===== src/rtl/matmul2x2_seq_pkg.sv =====
// Shared types and constants for the 2x2 matrix-multiply sequencer.
package matmul_pkg;

  typedef enum logic [1:0] {
    ST_LOAD = 2'd0,
    ST_MUL  = 2'd1,
    ST_OUT  = 2'd2
  } state_e;

  localparam int unsigned N_ELEM = 8;
  localparam int unsigned N_STEP = 8;
  localparam int unsigned N_RES  = 4;

  localparam int unsigned EC_W = $clog2(N_ELEM);
  localparam int unsigned SC_W = $clog2(N_STEP);
  localparam int unsigned RI_W = $clog2(N_RES);

  // Operand slot order matches the nibble-serial arrival order.
  localparam int unsigned SLOT_A00 = 0;
  localparam int unsigned SLOT_A01 = 1;
  localparam int unsigned SLOT_A10 = 2;
  localparam int unsigned SLOT_A11 = 3;
  localparam int unsigned SLOT_B00 = 4;
  localparam int unsigned SLOT_B01 = 5;
  localparam int unsigned SLOT_B10 = 6;
  localparam int unsigned SLOT_B11 = 7;

endpackage


===== src/rtl/matmul2x2_seq_if.sv =====
// Operand-in / result-out valid/ready bundle of the sequencer.
interface matmul2x2_seq_if #(
  parameter int unsigned W = 4
) ();
  localparam int unsigned RW = 2 * W + 1;

  logic          in_valid;
  logic [W-1:0]  in_data;
  logic          in_ready;
  logic          out_valid;
  logic [RW-1:0] out_data;
  logic          out_ready;

  modport slave (
    input  in_valid, in_data, out_ready,
    output in_ready, out_valid, out_data
  );

  modport master (
    output in_valid, in_data, out_ready,
    input  in_ready, out_valid, out_data
  );
endinterface


===== src/rtl/matmul2x2_seq_mul.sv =====
// Combinational unsigned WxW ripple array multiplier built from full-adder cells.
module mul4x4_array #(
  parameter int unsigned W = 4
) (
  input  logic [W-1:0]   a_i,
  input  logic [W-1:0]   b_i,
  output logic [2*W-1:0] p_o
);

  function automatic logic [1:0] fa_cell(input logic x, input logic y, input logic ci);
    return {(x & y) | (x & ci) | (y & ci), x ^ y ^ ci};
  endfunction

  logic [2*W-1:0] acc;
  logic           cy;
  logic [1:0]     fs;

  // Row i adds partial product a*b[i] into bits i..i+W of the running sum.
  always_comb begin
    acc          = '0;
    cy           = 1'b0;
    fs           = 2'b00;
    acc[W-1:0]   = a_i & {W{b_i[0]}};
    for (int i = 1; i < int'(W); i++) begin
      cy = 1'b0;
      for (int k = 0; k < int'(W); k++) begin
        fs         = fa_cell(acc[i+k], a_i[k] & b_i[i], cy);
        acc[i+k]   = fs[0];
        cy         = fs[1];
      end
      acc[i+int'(W)] = cy;
    end
    p_o = acc;
  end

endmodule


===== src/rtl/matmul2x2_seq.sv =====
// 2x2 matrix product sequencer sharing one array multiplier across 8 partial products.
module matmul2x2_seq
  import matmul_pkg::*;
#(
  parameter int unsigned W = 4
) (
  input  logic            clk,
  input  logic            rst_n,
  input  logic            clear,
  matmul2x2_seq_if.slave  bus,
  output logic            busy
);

  localparam int unsigned RW = 2 * W + 1;
  localparam int unsigned PW = 2 * W;

  state_e          state_q, state_d;
  logic [EC_W-1:0] ec_q, ec_d;
  logic [SC_W-1:0] sc_q, sc_d;
  logic [RI_W-1:0] ri_q, ri_d;
  logic [W-1:0]    opnd_q [N_ELEM];
  logic [W-1:0]    opnd_d [N_ELEM];
  logic [RW-1:0]   c_q    [N_RES];
  logic [RW-1:0]   c_d    [N_RES];

  logic [W-1:0]    mul_a, mul_b;
  logic [PW-1:0]   prod;
  logic            in_fire, out_fire;

  // Step sc = {i, j, t}: A[i][t] sits at slot {0,i,t}, B[t][j] at slot {1,t,j}.
  assign mul_a = opnd_q[{1'b0, sc_q[2], sc_q[0]}];
  assign mul_b = opnd_q[{1'b1, sc_q[0], sc_q[1]}];

  mul4x4_array #(.W(W)) u_mul (
    .a_i (mul_a),
    .b_i (mul_b),
    .p_o (prod)
  );

  assign bus.in_ready  = (state_q == ST_LOAD);
  assign bus.out_valid = (state_q == ST_OUT);
  assign bus.out_data  = (state_q == ST_OUT) ? c_q[ri_q] : '0;
  assign busy          = (state_q == ST_MUL) || (state_q == ST_OUT);

  assign in_fire  = bus.in_valid & bus.in_ready;
  assign out_fire = bus.out_valid & bus.out_ready;

  // Next-state and datapath update; clear wins over any handshake.
  always_comb begin
    state_d = state_q;
    ec_d    = ec_q;
    sc_d    = sc_q;
    ri_d    = ri_q;
    opnd_d  = opnd_q;
    c_d     = c_q;

    if (clear) begin
      state_d = ST_LOAD;
      ec_d    = '0;
      sc_d    = '0;
      ri_d    = '0;
    end else begin
      unique case (state_q)
        ST_LOAD: begin
          if (in_fire) begin
            opnd_d[ec_q] = bus.in_data;
            if (ec_q == EC_W'(N_ELEM - 1)) begin
              ec_d    = '0;
              sc_d    = '0;
              state_d = ST_MUL;
            end else begin
              ec_d = ec_q + EC_W'(1);
            end
          end
        end
        ST_MUL: begin
          if (!sc_q[0]) c_d[sc_q[2:1]] = RW'(prod);
          else          c_d[sc_q[2:1]] = c_q[sc_q[2:1]] + RW'(prod);
          if (sc_q == SC_W'(N_STEP - 1)) begin
            sc_d    = '0;
            ri_d    = '0;
            state_d = ST_OUT;
          end else begin
            sc_d = sc_q + SC_W'(1);
          end
        end
        ST_OUT: begin
          if (out_fire) begin
            if (ri_q == RI_W'(N_RES - 1)) begin
              ri_d    = '0;
              state_d = ST_LOAD;
            end else begin
              ri_d = ri_q + RI_W'(1);
            end
          end
        end
        default: state_d = ST_LOAD;
      endcase
    end
  end

  always_ff @(posedge clk or negedge rst_n) begin
    if (!rst_n) begin
      state_q <= ST_LOAD;
      ec_q    <= '0;
      sc_q    <= '0;
      ri_q    <= '0;
      for (int e = 0; e < int'(N_ELEM); e++) opnd_q[e] <= '0;
      for (int r = 0; r < int'(N_RES); r++)  c_q[r]    <= '0;
    end else begin
      state_q <= state_d;
      ec_q    <= ec_d;
      sc_q    <= sc_d;
      ri_q    <= ri_d;
      opnd_q  <= opnd_d;
      c_q     <= c_d;
    end
  end

endmodule


===== src/flat_wrapper.sv =====
// flat-port wrapper written by rule: the top's interface ports become plain ports
module matmul2x2_seq_flat import matmul_pkg::*;
#(
  parameter int unsigned W = 4
)
  (clk, rst_n, clear, busy, bus_in_valid, bus_in_data, bus_out_ready, bus_in_ready, bus_out_valid, bus_out_data);
  matmul2x2_seq_if #(.W(W)) bus_i ();
  input  logic clk;
  input  logic rst_n;
  input  logic clear;
  output logic busy;
  input wire logic [$bits(bus_i.in_valid)-1:0] bus_in_valid;
  input wire logic [$bits(bus_i.in_data)-1:0] bus_in_data;
  input wire logic [$bits(bus_i.out_ready)-1:0] bus_out_ready;
  output wire logic [$bits(bus_i.in_ready)-1:0] bus_in_ready;
  output wire logic [$bits(bus_i.out_valid)-1:0] bus_out_valid;
  output wire logic [$bits(bus_i.out_data)-1:0] bus_out_data;
  assign bus_i.in_valid = bus_in_valid;
  assign bus_i.in_data = bus_in_data;
  assign bus_i.out_ready = bus_out_ready;
  assign bus_in_ready = bus_i.in_ready;
  assign bus_out_valid = bus_i.out_valid;
  assign bus_out_data = bus_i.out_data;
  matmul2x2_seq #(.W(W)) u_core (.clk(clk), .rst_n(rst_n), .clear(clear), .bus(bus_i), .busy(busy));
endmodule

===== config.mk =====
export PLATFORM = ihp-sg13g2
export DESIGN_NAME = matmul2x2_seq_flat
export DESIGN_NICKNAME = d
export VERILOG_FILES = /design/src/rtl/matmul2x2_seq_pkg.sv /design/src/rtl/matmul2x2_seq_if.sv /design/src/rtl/matmul2x2_seq_mul.sv /design/src/rtl/matmul2x2_seq.sv /design/src/flat_wrapper.sv
export SDC_FILE = /design/constraint.sdc
export NUM_CORES = 1
export LEC_CHECK = 0
export BUFFER_PORTS_ARGS = -buffer_cell sg13g2_buf_1
export CORE_MARGIN = 25
export CORE_UTILIZATION = 51
export CTS_BUF_LIST = sg13g2_buf_16
export DETAILED_ROUTE_END_ITERATION = 12
export GPL_TIMING_DRIVEN = 0
export HOLD_SLACK_MARGIN = 0.05
export PLACE_DENSITY = 0.74
export SKIP_LAST_GASP = 1
export SLEW_MARGIN = 10
export SYNTH_ARGS = -nofsm -noshare
export SYNTH_HDL_FRONTEND = slang
export SYNTH_SLANG_ARGS = --single-unit

===== constraint.sdc =====
create_clock -name clk -period 3.1 [get_ports clk]
set_input_delay 0.31 -clock clk [delete_from_list [all_inputs] [get_ports clk]]
set_output_delay 0.31 -clock clk [all_outputs]
set_load 0.02 [all_outputs]

==> flow_metrics.tcl, run 1 <==
set metrics [dict create \
    crit_family "buffers and inverters" \
    fin_skew_ps 7.07 \
    synth.most_common_cell "dfrbpq_1" \
    crit_buf_inv 7 \
    grt_pass1_vias 4525 \
    syn-num-nets 563 \
    port_buffers 16 \
    start_util_pct 52.6 \
    status "finished with violations" \
    synth_area_leaders "dfrbpq_1, mux4_1, mux2_1" \
    fmax_mhz 329 \
    rsz0062_at_grt "true" \
    postCtsHoldBufs 0 \
    place_hpwl_um 14300 \
    period_needed_ps 3040 \
    pin_count 21 \
    syn_to_final_growth_pct 19.5 \
    end_kind "flop" \
    p_per_area_mw_per_mm2 285 \
    hold_path.class "reg2reg" \
    crit_chain "buf_8 > buf_4 > mux4_1 > buf_8 > buf_4 > buf_8 > nor2b_1 > a221oi_1 > or2_2 > nand2_2 > and2_1 > a221oi_1 > xnor2_1 > buf_2 > a22oi_1 > or3_1 > a221oi_1 > buf_2 > mux2_1 > xnor2_1 > o21ai_1" \
    drt_iter0_markers 385 \
    slew_violations 0 \
    final_cells 667 \
    synth_warnings 1 \
    metal4WireLength_um 1170 \
    gr-total-overflow 0 \
    ir_worst_vdd_mv 13.5 \
    syn_avg_cell_area_sq_um 16.9 \
    drv_fanout 1 \
    worst_pin_slew_ps 568 \
    period_share_pct 98.0 \
    die_x_um 186 \
    violations "max-fanout violations" \
    grt_pass1_wl_um 30800 \
    antenna_found_initial 0 \
    clock-sinks 78 \
    die_area_sq_mm 0.0345 \
    wl_metal3_um 7970 \
    drive_gt1_share_pct 10.8 \
    grt_max_degree 17 \
    cp.required_ps 3170 \
    cts_max_level 4 \
    die_height_um 186 \
    finalSetupViolCount 0 \
    yosysSeqAreaShare_pct 40.7 \
    critPathKind "reg2reg" \
    cp_max_fo 8 \
    core_sq_mm 0.0178 \
    grt_use_total_pct 7.86 \
    taps 0 \
    slowest_delay_ps 240 \
    maxSlewHeadroom_pct 77.3 \
    wire_per_inst_um 29.9 \
    syn-cell-area_sq_mm 0.00939 \
    clock_latency_ps 210 \
    routed_wl_um 19900 \
    rows 35 \
    cts_buffers 17 \
    synth_top_cell_area_share_pct 40.7 \
    power_leakage_nw 503 \
    cts_tree "built" \
    synth_ff_type "dfrbpq_1" \
    cp.arrival_ps 3110 \
    via_per_inst 7.09 \
    clkTransAtPathRegs_ps 20 \
    diodes 0 \
    postSynthCellCount 554 \
    wl_metal2_um 10800 \
    synth.top_cells.by_count "dfrbpq_1, nand2_1, o21ai_1, mux2_1" \
    clockRootBuffer "buf_16" \
    critPathLaunchType "flop" \
    yosysUniqueCellTypes 33 \
    drtAntennaViolNets 0 \
    dp_cells 613 \
    route.detailed.drc 0 \
    slowest_stage "mux4_1" \
    hold_viol 0 \
    nets 676 \
    finalPower_mw 3.19 \
    gp_congestion 0.459 \
    dr.pass1.iters 5 \
    vias 4731 \
    maxCapViolations 0 \
    cts_max_path_buffers 2 \
    ys_ff_latch 78 \
    synth_area_leader_cell "dfrbpq_1" \
]
==> routing by layer <==
metal   GRT usage, %  share of wire, %  vias up
Metal3          11.0                40      227
Metal5             0                 0        -
Metal4         0.132               5.9        0
Metal1             -                 -     2269
Metal2          21.5                54     2235
==> through the flow <==
step / util (%) / worst slack (ps) / TNS [ps] / hold slack (ps) / cell area [sq um]
floorplan: - / 397 / 0 / 272 / 9390
CTS: 60.4 / -1.84 / -1.84 / 296 / 10800
finish: 62.9 / 62.9 / 0 / 294 / 11200
global placement: 53.3 / -73.8 / -340 / 283 / 9510
detailed placement: 55.0 / -735 / -7790 / 289 / 9820
global route: 62.9 / -111 / -613 / 322 / 11200
==> worst reg2reg max path, stage by stage (launching register included) <==
cell	delay (ps)
dfrbpq_1	190
buf_8	100
buf_4	100
mux4_1	240
buf_8	100
buf_4	80
buf_8	80
nor2b_1	70
a221oi_1	140
or2_2	190
nand2_2	70
and2_1	90
a221oi_1	210
xnor2_1	140
buf_2	120
a22oi_1	80
or3_1	170
a221oi_1	150
buf_2	140
mux2_1	170
xnor2_1	160
o21ai_1	130
==> area by class of cell <==
| class | instances | area [sq um] |
|---|---|---|
| inverter | 17 | 96.2 |
| buffer | 48 | 512 |
| multi-input combinational | 408 | 5040 |
| sequential | 78 | 3820 |
| clock buffer | 17 | 771 |
| timing repair buffer | 97 | 962 |
| clock inverter | 2 | 10.9 |
| fill | 835 | 6630 |
==> registers in the layout, indices dropped and copies added, names as in the netlist <==
signal / count
u_core.opnd_q: 32
u_core.c_q: 36
u_core.sc_q: 3
u_core.ec_q: 3
u_core.state_q: 2
u_core.ri_q: 2
==> final timing paths <==
check	from	to	slack (ps)	depth (start not counted)
worst min-delay path	u_core.c_q[33]	u_core.c_q[33]	290	2
worst min register to register	u_core.c_q[33]	u_core.c_q[33]	290	2
max in group asynchronous	rst_n	u_core.c_q[6]	1770	5
min in group asynchronous	rst_n	u_core.c_q[3]	480	2
worst max-delay path	u_core.sc_q[0]	u_core.c_q[34]	60	21
worst max register to register	u_core.sc_q[0]	u_core.c_q[34]	60	21
==> layout by cell type (no fill, tap or decap), types with 20 or more instances in the layout <==
master,instances
o21ai_1,57
mux4_1,27
mux2_1,38
nor2_1,34
buf_16,20
nand2_1,64
and2_1,23
buf_1,106
dfrbpq_1,77
==> cells by family after synthesis <==
kind of cell	count (synthesis)	synth area share (%)
AOI/OAI and AO/OA	101	10.6
xor gates and xnor gates	20	3.09
and+or+nand+nor	221	20.9
muxes	66	18.5
buffers and inverters	68	6.16
DFF	78	40.7
==> what timing repair did <==
item,4_1_cts,5_1_grt
setup buffers,13,26
resized for setup,20,45
pin swaps,12,27
endpoints found under the setup margin,20,13
==> where the power goes <==
| part | internal, mW | switching (mW) |
|---|---|---|
| Combinational | 0.301 | 0.278 |
| Sequential | 1.46 | 0.0267 |
| Clock | 0.792 | 0.331 |
Power figures use the tool's default switching activity.
==> inputs of run 2 (changes only) <==
Settings changed: CELL_PAD_IN_SITES_DETAIL_PLACEMENT from default to 1, CELL_PAD_IN_SITES_GLOBAL_PLACEMENT from default to 1, PLACE_DENSITY 0.74 to 0.89.
==> run 2 against run 1 <==
  * The flow finishes with violations (max-fanout violations, negative setup slack)
  * Setup slack worse by 190 ps
  * Sequential share of layout area decreased by 0.92 points
  * Fmax shrank 5.9%
  * Final area increased by 2.8%
  * Via count up 18%
  * Hold slack improved by 11 ps
  * Power rose by 4.2%
  * Wire length up 51%
  * Die area did not move
  * Non-clock buffer count increased by 33
==> flow_metrics.tcl, run 2 (same netlist as run 1, synthesis figures left out) <==
set metrics [dict create \
    rows 35 \
    drt_iter0_markers 657 \
    vias 5579 \
    power_switching_mw 0.749 \
    maxSlewHeadroom_pct 80.7 \
    hold_path.class "reg2reg" \
    clock-sinks 78 \
    p_sw_share_pct 22.5 \
    die_area_sq_mm 0.0345 \
    grt_use_total_pct 10.8 \
    dp_slack_ps -770 \
    worst_pin_slew_ps 484 \
    maxCapViolations 0 \
    cp.arrival_ps 3300 \
    diodes 0 \
    final_cells 700 \
    power_leakage_nw 399 \
    start_util_pct 52.6 \
    die_height_um 186 \
    setup_slack_ps -128 \
    holdWs_ps 305 \
    dr.pass1.iters 5 \
    cts_max_path_buffers 2 \
    nFillCells 1114 \
    clockRootBuffer "buf_16" \
    routed_wl_um 30200 \
    drtAntennaViolNets 0 \
    cts_buffers 17 \
    seq_power_share_pct 45.0 \
    multi_input_area_sq_mm 0.00505 \
    hold_viol 0 \
    via_per_inst 7.97 \
    period_share_pct 104 \
    port_buffers 16 \
    status "finished with violations" \
    cts_tree "built" \
    comb_power_share_pct 20.0 \
    core_sq_mm 0.0178 \
    nets 709 \
    final_cell_mix "buf_1, dfrbpq_1, nand2_1" \
    critPathKind "reg2reg" \
    gp_congestion 0.464 \
    p_per_area_mw_per_mm2 288 \
    place_hpwl_um 16200 \
    fmax_mhz 310 \
    violations "max-fanout violations, negative setup slack" \
    top_regs "u_core.c_q x36, u_core.opnd_q x32" \
    finalPower_mw 3.33 \
    fin_skew_ps 21.9 \
    final_common_cell "buf_1" \
    p_int_mw 2.58 \
    seq_area_sq_mm 0.00382 \
    drv_fanout 1 \
    antenna_found_initial 0 \
    route.detailed.drc 0 \
    ir_worst_vdd_mv 4.73 \
    cp_max_fo 7 \
    die_x_um 186 \
    end_kind "flop" \
    finalSetupViolCount 12 \
    dp_cells 614 \
    clkPwrFrac_pct 35.1 \
    grt_pass1_vias 5206 \
    tns_ps -1060 \
    critPathLaunchType "flop" \
    grt_pass1_wl_um 40800 \
    pin_count 21 \
    slew_violations 0 \
    period_needed_ps 3230 \
    drive_gt1_share_pct 12.3 \
    grt_max_degree 17 \
    clkTransAtPathRegs_ps 30 \
    gr-total-overflow 0 \
    cts_max_level 4 \
    cp.required_ps 3170 \
    taps 0 \
    largest_register "u_core.c_q" \
    syn_to_final_growth_pct 22.9 \
    clock_latency_ps 230 \
    wire_per_inst_um 43.1 \
    largest_reg_flops 36 \
    rsz0062_at_grt "true" \
    postCtsHoldBufs 0 \
]
run 2: cell types whose count changed in the layout (fill, tap and decap cells not counted), sizes merged:
cell,change
buf,+33
run 2: worst max-delay path, cell delays in order (launching register included):
cell	delay, ps
dfrbpq_2	190
buf_8	90
mux4_1	290
buf_8	120
buf_16	80
buf_16	70
buf_2	80
xnor2_1	110
o21ai_1	190
and3_1	200
nor4_1	70
nor4_2	110
xnor2_1	130
xnor2_1	120
buf_2	130
a22oi_1	100
buf_1	100
buf_1	60
buf_1	80
nor2_1	110
xnor2_1	150
nand2_1	160
xnor2_1	220
o21ai_1	130
run 2: repair_timing:
| action | 4_1_cts | 5_1_grt |
|---|---|---|
| pin swaps | 21 | 37 |
| setup endpoints to repair | 24 | 20 |
| setup buffers | 41 | 32 |
| gates resized for setup | 29 | 47 |
run 2: layer usage:
| layer | track usage, % | share of wire [%] | wire length (um) | vias up |
|---|---|---|---|---|
| Metal1 | - | - | - | 2350 |
| Metal2 | 29.9 | 49 | 14800 | 2773 |
| Metal3 | 14.0 | 37 | 11200 | 445 |
| Metal4 | 1.45 | 14 | 4130 | 11 |
| Metal5 | 0 | 0.31 | 93 | - |
run 2: path summary, 6_finish.rpt:
check	from	end	slack (ps)	cells after the start
setup / recovery	u_core.sc_q[0]	u_core.c_q[24]	-130	23
hold / removal	u_core.c_q[33]	u_core.c_q[33]	300	2
setup reg to reg	u_core.sc_q[0]	u_core.c_q[24]	-130	23
hold reg to reg	u_core.c_q[33]	u_core.c_q[33]	300	2
max in group asynchronous	rst_n	u_core.c_q[34]	1830	5
min in group asynchronous	rst_n	u_core.sc_q[2]	430	2
run 2: layout make-up:
| cell class | instances | share of cell area, % |
|---|---|---|
| buffer | 49 | 4.81 |
| clock buffer | 17 | 6.68 |
| clock inverter | 2 | 0.0944 |
| inverter | 17 | 0.818 |
| multi-input combinational | 408 | 43.8 |
| sequential | 78 | 33.2 |
| timing repair buffer | 129 | 10.6 |
run 2: per-stage QoR:
| step | util, % | instance area [sq um] |
|---|---|---|
| 6_report | 64.6 | 11500 |
| 5_1_grt | 64.6 | 11500 |
| 3_5_place_dp | 55.1 | 9820 |
| 2_1_floorplan | - | 9390 |
| 3_3_place_gp | 53.3 | 9510 |
| 4_1_cts | 61.8 | 11000 |
run 2: power groups by stage:
stage,Combinational [mW],Sequential (mW),Clock [mW]
floorplan,0.333,1.49,0
CTS,0.519,1.49,1.15
detailed placement,0.454,1.50,0
finish,0.664,1.50,1.17
global placement,0.410,1.50,0
global route,0.697,1.50,1.20
==> inputs of run 3 (changes only) <==
Settings changed: CORE_UTILIZATION 51 to 50, PLACE_DENSITY 0.89 to 0.88.
==> run 3 against run 2 <==
  * The flow still finishes with violations (max-fanout violations, negative setup slack)
  * Clock skew decreased by 17 ps
  * Sequential power hardly changed
  * Clock-buffer cell count unchanged
  * Global-route usage fell by 0.71 points
  * Die area grew 1.5%
  * Via count shrank 6.5%
  * Wire length shrank 10%
  * Power fell by 1.3%
  * Critical endpoint is now u_core.c_q[7]
  * Largest cell class unchanged
  * Largest power group unchanged
==> flow_metrics.tcl, run 3 (same netlist as run 1, synthesis figures left out) <==
set metrics [dict create \
    clock-sinks 78 \
    drtAntennaViolNets 0 \
    hold_viol 0 \
    end_kind "flop" \
    maxSlewHeadroom_pct 81.4 \
    worst_pin_slew_ps 466 \
    core_sq_mm 0.0180 \
    die_height_um 187 \
    finalPower_mw 3.28 \
    setup_slack_ps -41.9 \
    grt_pass1_vias 5125 \
    grt_use_total_pct 10.1 \
    routed_wl_um 27100 \
    via_per_inst 7.70 \
    taps 0 \
    critPathLaunchType "flop" \
    syn_to_final_growth_pct 20.4 \
    ir_worst_vdd_mv 4.93 \
    drt_iter0_markers 512 \
    gr-total-overflow 0 \
    clkTransAtPathRegs_ps 30 \
    power_leakage_nw 425 \
    post_dp_cell_area_sq_mm 0.00982 \
    port_buffers 16 \
    cts_max_level 4 \
    clock_latency_ps 220 \
    gp_congestion 0.447 \
    nets 687 \
    final_cells 678 \
    hold_path.class "reg2reg" \
    fin_skew_ps 4.90 \
    antenna_found_initial 0 \
    cts_buffers 17 \
    pin_count 21 \
    finalSetupViolCount 7 \
    die_area_sq_mm 0.0350 \
    dp_cells 613 \
    final_cell_mix "buf_1, dfrbpq_1, nand2_1" \
    cp_max_fo 8 \
    postCtsHoldBufs 0 \
    drive_gt1_share_pct 11.9 \
    clockRootBuffer "buf_16" \
    wire_per_inst_um 40.0 \
    cts_max_path_buffers 2 \
    route.detailed.drc 0 \
    drv_fanout 1 \
    vias 5218 \
    die_x_um 187 \
    violations "max-fanout violations, negative setup slack" \
    place_hpwl_um 16000 \
    critPathKind "reg2reg" \
    status "finished with violations" \
    cp.arrival_ps 3220 \
    dr.pass1.iters 5 \
    slew_violations 0 \
    rows 35 \
    cts_tree "built" \
    stdcell_area_sq_mm 0.0113 \
    grt_pass1_wl_um 39400 \
    period_share_pct 101 \
    start_util_pct 52.1 \
    tns_ps -188 \
    grt_max_degree 17 \
    cp.required_ps 3170 \
    period_needed_ps 3140 \
    rsz0062_at_grt "true" \
    maxCapViolations 0 \
    largest_register "u_core.c_q" \
    top_regs "u_core.c_q x36, u_core.opnd_q x32" \
    final_common_cell "buf_1" \
    diodes 0 \
    p_per_area_mw_per_mm2 290 \
    dp_slack_ps -747 \
    fmax_mhz 318 \
    largest_reg_flops 36 \
]
[run 3: cell types whose count changed in the layout (fill, tap and decap cells not counted), moves of 2 or more]
cell | before | now
buf_1 | 129 | 114
nand2_1 | 62 | 60
buf_8 | 14 | 12
buf_2 | 21 | 18
nand2_2 | 4 | 6
[run 3: routing by layer]
layer   routed length [um]  global-route usage [%]
Metal2               14300                    27.5
Metal3               10400                    13.9
Metal4                2230                   0.818
Metal5                  92                       0
[run 3: cell type report]
class	count	area, sq um
fill	1131	6730
clock inverter	2	10.9
timing repair buffer	108	1040
sequential	78	3820
multi-input combinational	408	5070
inverter	17	94.3
buffer	48	503
clock buffer	17	771
[run 3: metrics by stage]
stage / util, % / hold WS [ps]
2_1_floorplan: - / 272
3_3_place_gp: 52.7 / 282
3_5_place_dp: 54.4 / 288
4_1_cts: 60.5 / 295
5_1_grt: 62.7 / 316
6_report: 62.7 / 298
[run 3: power breakdown]
group | total (mW) | internal, mW | switching [mW]
Combinational | 0.632 | 0.304 | 0.328
Clock | 1.15 | 0.792 | 0.361
Sequential | 1.50 | 1.46 | 0.0340
Total | 3.28 | 2.56 | 0.723
[run 3: what timing repair did]
| item | 4_1_cts | 5_1_grt |
|---|---|---|
| pin swaps | 25 | 32 |
| gates resized for setup | 35 | 32 |
| setup buffers | 26 | 23 |
| setup endpoints to repair | 20 | 14 |
[run 3: path summary, 6_finish.rpt]
path                           startpoint           endpoint  slack, ps  depth (start not counted)
min                        u_core.c_q[21]     u_core.c_q[21]        300                          2
min in group asynchronous           rst_n  u_core.state_q[0]        470                          2
max reg2reg                u_core.sc_q[0]      u_core.c_q[7]        -40                         22
max in group asynchronous           rst_n      u_core.c_q[7]       1740                          5
min reg2reg                u_core.c_q[21]     u_core.c_q[21]        300                          2
max                        u_core.sc_q[0]      u_core.c_q[7]        -40                         22
[run 3: worst max-delay path, stage by stage (launching register included)]
cell and delay (ps):
dfrbpq_2 180, buf_8 90, mux4_1 210, buf_4 140, buf_2 110, buf_4 120
buf_1 130, buf_4 140, nand3_1 90, a21oi_1 110, a221oi_1 70, or3_1 240
nand2_2 60, nand3_1 110, nand4_1 80, buf_2 100, a22oi_1 90, or3_1 170
a221oi_1 140, buf_2 130, mux2_1 170, xnor2_1 170, o21ai_1 130
